<file path="config.mk">
export PLATFORM = ihp-sg13g2
export DESIGN_NAME = uart_rx_param
export DESIGN_NICKNAME = d
export VERILOG_FILES = /design/src/rtl/uart_rx_param.sv
export SDC_FILE = /design/constraint.sdc
export NUM_CORES = 1
export LEC_CHECK = 0
export BUFFER_PORTS_ARGS = -buffer_cell sg13g2_buf_2
export CORE_ASPECT_RATIO = 1.1
export CORE_UTILIZATION = 46
export DETAILED_ROUTE_END_ITERATION = 8
export PLACE_DENSITY = 0.63
export SLEW_MARGIN = 20
export SYNTH_ARGS = -nofsm -noshare
export SYNTH_HDL_FRONTEND = slang
export SYNTH_SLANG_ARGS = --single-unit
</file>
<file path="constraint.sdc">
create_clock -name clk -period 3 [get_ports clk]
set_clock_uncertainty 0.2 [all_clocks]
set_input_delay 0.6 -clock clk [delete_from_list [all_inputs] [get_ports clk]]
set_output_delay 0.6 -clock clk [all_outputs]
set_load 0.005 [all_outputs]
</file>
<file path="src/rtl/uart_rx_param.sv">
// Parametrised UART receiver: 2-flop synchroniser, glitch-rejecting start check, parity/framing/overrun
// flags and a valid/ready output. Define UART_RX_MAJORITY_EN for 2-of-3 majority bit decisions.
module uart_rx_param #(
    parameter int unsigned DATA_BITS   = 8,
    parameter int unsigned PARITY_MODE = 0,
    parameter int unsigned STOP_BITS   = 1,
    parameter int unsigned OVERSAMPLE  = 16
) (
    input  logic                 clk,
    input  logic                 rst_n,
    input  logic                 rx,
    input  logic                 s_tick,
    output logic [DATA_BITS-1:0] dout,
    output logic                 dout_valid,
    input  logic                 dout_ready,
    output logic                 frame_err,
    output logic                 parity_err,
    output logic                 overrun,
    output logic                 busy
);
    localparam int unsigned CW = $clog2(OVERSAMPLE);
    localparam int unsigned IW = $clog2(DATA_BITS);
`ifdef UART_RX_MAJORITY_EN
    localparam int unsigned MAJ = 1;
`else
    localparam int unsigned MAJ = 0;
`endif
    localparam logic [CW-1:0] CNT_LAST  = CW'(OVERSAMPLE - 1);
    localparam logic [CW-1:0] START_CHK = CW'(OVERSAMPLE / 2 - 1 + MAJ);
    localparam logic [CW-1:0] CNT_AFTER = CW'(MAJ);
    localparam logic [IW-1:0] LAST_BIT  = IW'(DATA_BITS - 1);
    localparam logic [IW-1:0] LAST_STOP = IW'(STOP_BITS - 1);

    typedef enum logic [2:0] {IDLE, START, DATA, PARITY, STOP} state_t;

    state_t               state_q, state_d;
    logic [1:0]           sync_q;
    logic [CW-1:0]        cnt_q, cnt_d;
    logic [IW-1:0]        idx_q, idx_d;
    logic                 pend_q, pend_d;
    logic [DATA_BITS-1:0] shift_q, shift_d;
    logic                 fa_q, fa_d;
    logic                 pa_q, pa_d;
    logic [DATA_BITS-1:0] dout_q, dout_d;
    logic                 valid_q, valid_d;
    logic                 ferr_q, ferr_d;
    logic                 perr_q, perr_d;
    logic                 ovr_q, ovr_d;
    logic                 rx_s, bit_val, decide, complete;

    assign rx_s = sync_q[1];

`ifdef UART_RX_MAJORITY_EN
    // Two previous tick samples; the vote is taken one tick after the nominal centre.
    logic [1:0] hist_q;
    always_ff @(posedge clk or negedge rst_n) begin
        if (!rst_n)      hist_q <= '1;
        else if (s_tick) hist_q <= {hist_q[0], rx_s};
    end
    assign bit_val = (hist_q[1] & hist_q[0]) | (hist_q[1] & rx_s) | (hist_q[0] & rx_s);
`else
    assign bit_val = rx_s;
`endif

    always_ff @(posedge clk or negedge rst_n) begin
        if (!rst_n) begin
            sync_q  <= '1;
            state_q <= IDLE;
            cnt_q   <= '0;
            idx_q   <= '0;
            pend_q  <= 1'b0;
            shift_q <= '0;
            fa_q    <= 1'b0;
            pa_q    <= 1'b0;
            dout_q  <= '0;
            valid_q <= 1'b0;
            ferr_q  <= 1'b0;
            perr_q  <= 1'b0;
            ovr_q   <= 1'b0;
        end else begin
            sync_q  <= {sync_q[0], rx};
            state_q <= state_d;
            cnt_q   <= cnt_d;
            idx_q   <= idx_d;
            pend_q  <= pend_d;
            shift_q <= shift_d;
            fa_q    <= fa_d;
            pa_q    <= pa_d;
            dout_q  <= dout_d;
            valid_q <= valid_d;
            ferr_q  <= ferr_d;
            perr_q  <= perr_d;
            ovr_q   <= ovr_d;
        end
    end

    always_comb begin
        state_d  = state_q;
        cnt_d    = cnt_q;
        idx_d    = idx_q;
        pend_d   = pend_q;
        shift_d  = shift_q;
        fa_d     = fa_q;
        pa_d     = pa_q;
        dout_d   = dout_q;
        valid_d  = valid_q & ~dout_ready;
        ferr_d   = ferr_q;
        perr_d   = perr_q;
        ovr_d    = 1'b0;
        decide   = 1'b0;
        complete = 1'b0;
        if (s_tick) begin
            unique case (state_q)
                IDLE: begin
                    if (!rx_s) begin
                        state_d = START;
                        cnt_d   = '0;
                    end
                end
                START: begin
                    if (cnt_q == START_CHK) begin
                        if (!bit_val) begin
                            state_d = DATA;
                            cnt_d   = CNT_AFTER;
                            idx_d   = '0;
                            pend_d  = 1'b0;
                            fa_d    = 1'b0;
                            pa_d    = 1'b0;
                        end else begin
                            state_d = IDLE;
                        end
                    end else begin
                        cnt_d = cnt_q + 1'b1;
                    end
                end
                DATA, PARITY, STOP: begin
                    // With majority voting the mid-bit tick only arms a decision for the following tick.
                    if (MAJ != 0 && pend_q) begin
                        decide = 1'b1;
                        pend_d = 1'b0;
                    end else if (cnt_q == CNT_LAST) begin
                        cnt_d = '0;
                        if (MAJ != 0) pend_d = 1'b1;
                        else          decide = 1'b1;
                    end else begin
                        cnt_d = cnt_q + 1'b1;
                    end
                    if (decide) begin
                        cnt_d = CNT_AFTER;
                        case (state_q)
                            DATA: begin
                                shift_d[idx_q] = bit_val;
                                if (idx_q == LAST_BIT) begin
                                    idx_d   = '0;
                                    state_d = (PARITY_MODE != 0) ? PARITY : STOP;
                                end else begin
                                    idx_d = idx_q + 1'b1;
                                end
                            end
                            PARITY: begin
                                pa_d    = (PARITY_MODE == 1) ? ((^shift_q) != bit_val)
                                                             : ((~^shift_q) != bit_val);
                                state_d = STOP;
                            end
                            default: begin
                                fa_d = fa_q | ~bit_val;
                                if (idx_q == LAST_STOP) begin
                                    complete = 1'b1;
                                    state_d  = IDLE;
                                end else begin
                                    idx_d = idx_q + 1'b1;
                                end
                            end
                        endcase
                    end
                end
                default: state_d = IDLE;
            endcase
        end
        if (complete) begin
            if (!valid_q || dout_ready) begin
                dout_d  = shift_d;
                ferr_d  = fa_d;
                perr_d  = pa_q;
                valid_d = 1'b1;
            end else begin
                ovr_d = 1'b1;
            end
        end
    end

    assign dout       = dout_q;
    assign dout_valid = valid_q;
    assign frame_err  = ferr_q;
    assign parity_err = perr_q;
    assign overrun    = ovr_q;
    assign busy       = (state_q != IDLE);
endmodule
</file>
==> run summary, run 1 <==
status - finished clean
Worst R2R End - dout[6]
total gr overflow - 0
first-pass GRT wire length - 9480 um
Synth Register Bits - 34
critical path fanouts, max - 8
Worst Tran Pin Value - 0.335 ns
DRT Metal2 WL - 2920 um
area fraction of the dominant cell type after synthesis - 48.8%
Die Y - 125 um
Internal Pwr Total - 0.916 mW
commonest non-fill, non-tap cell in the layout - dfrbpq_1
TritonCTS clock tree - built
routed wl Metal4 - 275 um
Rel. slew slack - 86.6%
Antenna Cells - 0
Net Sw Power - 0.339 mW
share of layout cells above drive strength 1 - 13.5%
max cap viols - 0
syn nets - 200
unrepaired setup endpoints after global routing - false
initial antenna violation count - 0
Clk Latency, worst-skew pair - 0.23 ns
total CTS buffers - 9
Synth Flop Type - dfrbpq_1
final hold vios - 0
wire per inst - 25.3 um
post-CTS setup buffer count - 0
Seq pwr share - 59.0%
max-fanout violation count - 0
commonest non-fill, non-tap cells in the layout - dfrbpq_1, o21ai_1, buf_2, a21oi_1, inv_1
required time worst endpoint - 2.91 ns
Setup violations, final - 0
Distinct cells, synth - 28
R2R depth - 6
critical path depth - 6
nets@finish - 230
chip width - 117 um
Site Rows - 23
vias - 1534
YS warnings - 1
min cycle time layout - 1.83 ns
vias in the first global route - 1529
Metal3 WL - 2600 um
drt via density - 6.70
peak supply drop - 2.21 mV
Root Buffer - buf_4
crit share post-route - 61.0%
max frequency - 546 MHz
worst hold margin - 0.0933 ns
Starting Density - 48.1%
drt drc - 0
CTS clk-pin slew, worst paths - 0.04 ns
GPL Wtd Cong - 0.483
area leader, netlist - dfrbpq_1
GR Util All Layers - 5.95%
CP endpoint kind - flip-flop
kind of path behind the tightest hold check - reg2reg
Layout area overhead - 7.49%
post-route setup TNS - 0 ns
Area contributors post-synth - dfrbpq_1, mux2_1, o21ai_1
Post-DRT Antenna Nets - 0
Clock Sinks - 34
Critical Path Sink - dout[6]
hold_buf cts - 1
die area - 14700 um2
sequential cell area fraction in the yosys report - 48.8%
Logic pwr share - 23.3%
leak pwr - 230 nW
violation count after the first detailed-route iteration - 125
Final Max Tran Viols - 0
drt pass-1 iters - 4
mapped cell area - 3410 um2
Floorplan Core Area - 7090 um2
H-tree Lvls - 3
Routed WL - 5790 um
CP Cell Sequence - nor2_1, nand4_1, or4_1, nor2b_1, buf_1, mux2_1
largest net degree at the start of global routing - 9
switching share of power - 27.0%
n_taps - 0
P per Cell Area - 342 nW/um2
Worst Setup SP - state_q[0]
I/O pin total - 18
CP max stage cell - buf_1
WP data arrival - 1.74 ns
cell count after synthesis - 195
Crit Path Class - reg2reg
Core Util, Final - 51.7%
startpoint types - flip-flop
worst flop-to-flop path startpoint - state_q[0]
Clock Power Share - 17.7%
DP HPWL - 4420 um
Clock Tree Buf Depth - 2
CP bufs+invs - 1
critical path's top delay family - simple AND/OR/NAND/NOR gates
I/O Buffers - 17
# fillers - 405
Resize count post-CTS - 0
peak per-stage delay on the critical path - 0.27 ns
Reg2Reg Setup Slack - 1.17 ns
Syn Area/Cell - 17.5 um2
==> kinds of logic (layout without fill, tap and decap cells) <==
family / after synthesis / in the layout / share of synthesized area [%]
and+or+nand+nor: 70 / 70 / 19.6
AOI/OAI and AO/OA: 52 / 52 / 15.7
DFF: 34 / 34 / 48.8
buffers and inverters: 19 / 53 / 6.06
muxes: 13 / 13 / 6.91
xor gates and xnor gates: 7 / 7 / 2.98
==> Yosys cell counts (2+ instances only) <==
| cell | instances |
|---|---|
| buf_16 | 2 |
| nor3_2 | 2 |
| and3_1 | 3 |
| a221oi_1 | 4 |
| nor3_1 | 3 |
| nand2_1 | 6 |
| o21ai_1 | 20 |
| mux2_1 | 13 |
| dfrbpq_1 | 34 |
| a21oi_1 | 16 |
| nand2b_1 | 3 |
| nor2b_2 | 2 |
| buf_1 | 6 |
| nor2b_1 | 7 |
| and2_1 | 13 |
| xnor2_1 | 6 |
| nand3_1 | 10 |
| or4_1 | 2 |
| nor2_1 | 10 |
| a21o_1 | 11 |
| inv_1 | 9 |
| nand4_1 | 7 |
==> state kept, by name, indices dropped and copies added (netlist names) <==
signal and count:
dout 8, shift_q 8, cnt_q 4, idx_q 3, state_q 3, sync_q 2
dout_valid 1, fa_q 1, frame_err 1, overrun 1, pa_q 1, parity_err 1
==> layout make-up <==
class / count / area, um2 / share of cell area (%)
Sequential cell: 34 / 1670 / 45.4
Multi-Input combinational cell: 142 / 1540 / 42.0
Timing Repair Buffer: 29 / 250 / 6.82
Clock buffer: 9 / 131 / 3.56
Inverter: 9 / 49.0 / 1.33
Clock inverter: 6 / 32.7 / 0.890
==> worst min path at each step <==
stage | end | startpoint | cells past startpoint
after global routing | pa_q | pa_q | 2
after CTS | pa_q | pa_q | 2
final | pa_q | pa_q | 2
after global placement | sync_q[1] | sync_q[0] | 0
after detailed placement | sync_q[1] | sync_q[0] | 0
after floorplan | sync_q[1] | sync_q[0] | 0
==> through the flow <==
| stage | setup WS [ns] | power (mW) | instances | cell area, um2 |
|---|---|---|---|---|
| floorplan | 1.39 | 0.983 | 195 | 3410 |
| global placement | 1.09 | 1.03 | 213 | 3490 |
| detailed placement | 1.04 | 1.03 | 213 | 3490 |
| CTS | 1.17 | 1.26 | 229 | 3670 |
| global route | 1.01 | 1.33 | 229 | 3670 |
| finish | 1.17 | 1.26 | 229 | 3670 |
==> power groups by stage <==
stage                     logic [mW]  registers, mW  clock network (mW)
after global placement         0.283          0.746                   0
after CTS                      0.291          0.739               0.229
after global routing           0.330          0.747               0.249
after detailed placement       0.288          0.747                   0
after floorplan                0.247          0.735                   0
final                          0.293          0.740               0.223
==> tightest hold or removal path, cell delays in order, from the launching register on <==
cell and delay, ns:
dfrbpq_1 0.18, o21ai_1 0.04, nand2_1 0.04
==> per-layer routing <==
metal	up-vias	GRT usage, %	share of wire (%)
Metal1	781	-	-
Metal2	707	15.4	50
Metal3	46	9.15	45
Metal4	0	0.0327	4.7
Metal5	-	0	0
Note: power is estimated with default switching activity, not from simulation.
==> inputs of run 2 (changes only) <==
==> constraint.sdc (replaced) <==
create_clock -name clk -period 1.7 [get_ports clk]
set_clock_uncertainty 0.2 [all_clocks]
set_input_delay 0.34 -clock clk [delete_from_list [all_inputs] [get_ports clk]]
set_output_delay 0.34 -clock clk [all_outputs]
set_load 0.005 [all_outputs]
==> run 2 against run 1 <==
Against the previous run: maximum frequency rose by 16%; combinational power rose by 89%; core utilization rose by 1.9 points; critical path depth rose by 1; design area rose by 3.7%; critical endpoint is now pa_q.
==> run summary, run 2 (synthesis gave the netlist of run 1 again) <==
initial antenna violation count - 0
GPL Wtd Cong - 0.468
min cycle time layout - 1.58 ns
startpoint types - flip-flop
drt via density - 6.60
n_taps - 0
Starting Density - 48.1%
I/O Buffers - 17
Clock Sinks - 34
Die Y - 125 um
Core Util, Final - 53.7%
Clock Tree Buf Depth - 2
CP bufs+invs - 2
max cap viols - 0
Site Rows - 23
kind of path behind the tightest hold check - reg2reg
Routed WL - 6000 um
drt drc - 0
peak per-stage delay on the critical path - 0.24 ns
Floorplan Core Area - 7090 um2
Antenna Cells - 0
unrepaired setup endpoints after global routing - false
critical path fanouts, max - 5
die area - 14700 um2
I/O pin total - 18
share of layout cells above drive strength 1 - 13.6%
wire per inst - 24.8 um
crit share post-route - 93.1%
Setup WS pre-CTS - 0.102 ns
TritonCTS clock tree - built
vias in the first global route - 1660
CTS clk-pin slew, worst paths - 0.04 ns
drt pass-1 iters - 4
leak pwr - 224 nW
# fillers - 403
Post-DRT Antenna Nets - 0
P per Cell Area - 595 nW/um2
H-tree Lvls - 3
Final Max Tran Viols - 0
CP endpoint kind - flip-flop
post-route setup TNS - 0 ns
first-pass GRT wire length - 9760 um
chip width - 117 um
DP HPWL - 4530 um
Layout area overhead - 11.5%
Worst Tran Pin Value - 0.276 ns
dpl cells - 224
total gr overflow - 0
CP Cell Sequence - buf_1, buf_1, nor2b_1, nand2_1, or4_1, mux2_1, nand2_1
Internal Pwr Total - 1.64 mW
peak supply drop - 5.45 mV
Rel. slew slack - 89.0%
Logic pwr share - 24.4%
switching share of power - 27.7%
max frequency - 632 MHz
critical path's top delay family - simple AND/OR/NAND/NOR gates
Finished Cell Area - 3810 um2
Seq pwr share - 57.8%
Net Sw Power - 0.628 mW
vias - 1598
Crit Path Class - reg2reg
commonest non-fill, non-tap cell in the layout - dfrbpq_1
required time worst endpoint - 1.61 ns
CP max stage cell - dfrbpq_1
GR Util All Layers - 6.08%
status - finished clean
nets@finish - 243
final hold vios - 0
Setup violations, final - 0
post-route setup slack - 0.116 ns
violation count after the first detailed-route iteration - 109
max-fanout violation count - 0
worst hold margin - 0.105 ns
Root Buffer - buf_4
Clk Latency, worst-skew pair - 0.23 ns
total power - 2.27 mW
total CTS buffers - 9
commonest non-fill, non-tap cells in the layout - dfrbpq_1, buf_1, o21ai_1, buf_2, a21oi_1
Non-Filler Instances - 242
largest net degree at the start of global routing - 9
Clock Power Share - 17.8%
post-place instance area - 3590 um2
WP data arrival - 1.49 ns
run 2: layout make-up:
cell class / count / area (um2) / area share [%]
Timing Repair Buffer: 42 / 386 / 10.2
Clock buffer: 9 / 131 / 3.43
Sequential cell: 34 / 1670 / 43.8
Multi-Input combinational cell: 142 / 1540 / 40.5
Inverter: 9 / 49.0 / 1.29
Clock inverter: 6 / 32.7 / 0.858
run 2: metal layers:
metal | up-vias | GRT usage (%) | wire length (um)
Metal5 | - | 0 | 0
Metal3 | 53 | 9.37 | 2580
Metal1 | 814 | - | -
Metal2 | 731 | 15.5 | 3050
Metal4 | 0 | 0.327 | 358
run 2: worst paths after layout:
kind                       slack [ns]  cells after the start  startpoint          to
setup / recovery                 0.12                      7  state_q[0]        pa_q
hold / removal                   0.10                      2        pa_q        pa_q
setup reg to reg                 0.12                      7  state_q[0]        pa_q
hold reg to reg                  0.10                      2        pa_q        pa_q
max in group asynchronous        0.75                      3       rst_n  parity_err
min in group asynchronous        0.14                      1       rst_n  shift_q[7]
run 2: tightest hold or removal path: stages (launching register included):
cell,delay (ns)
dfrbpq_1,0.18
o21ai_1,0.04
nand2_1,0.04
run 2: timing repair:
item / CTS / global route
resized for setup: 0 / 0
setup endpoints to repair: 0 / 6
hold endpoints to repair: 1 / 1
hold buffers: 1 / 1
setup buffers: 0 / 1
run 2: power by group through the flow:
stage	sequential [mW]	combinational [mW]	clock [mW]
after floorplan	1.30	0.437	0
after global placement	1.31	0.529	0
after detailed placement	1.32	0.542	0
after CTS	1.31	0.548	0.414
after global routing	1.32	0.616	0.449
final	1.31	0.553	0.403
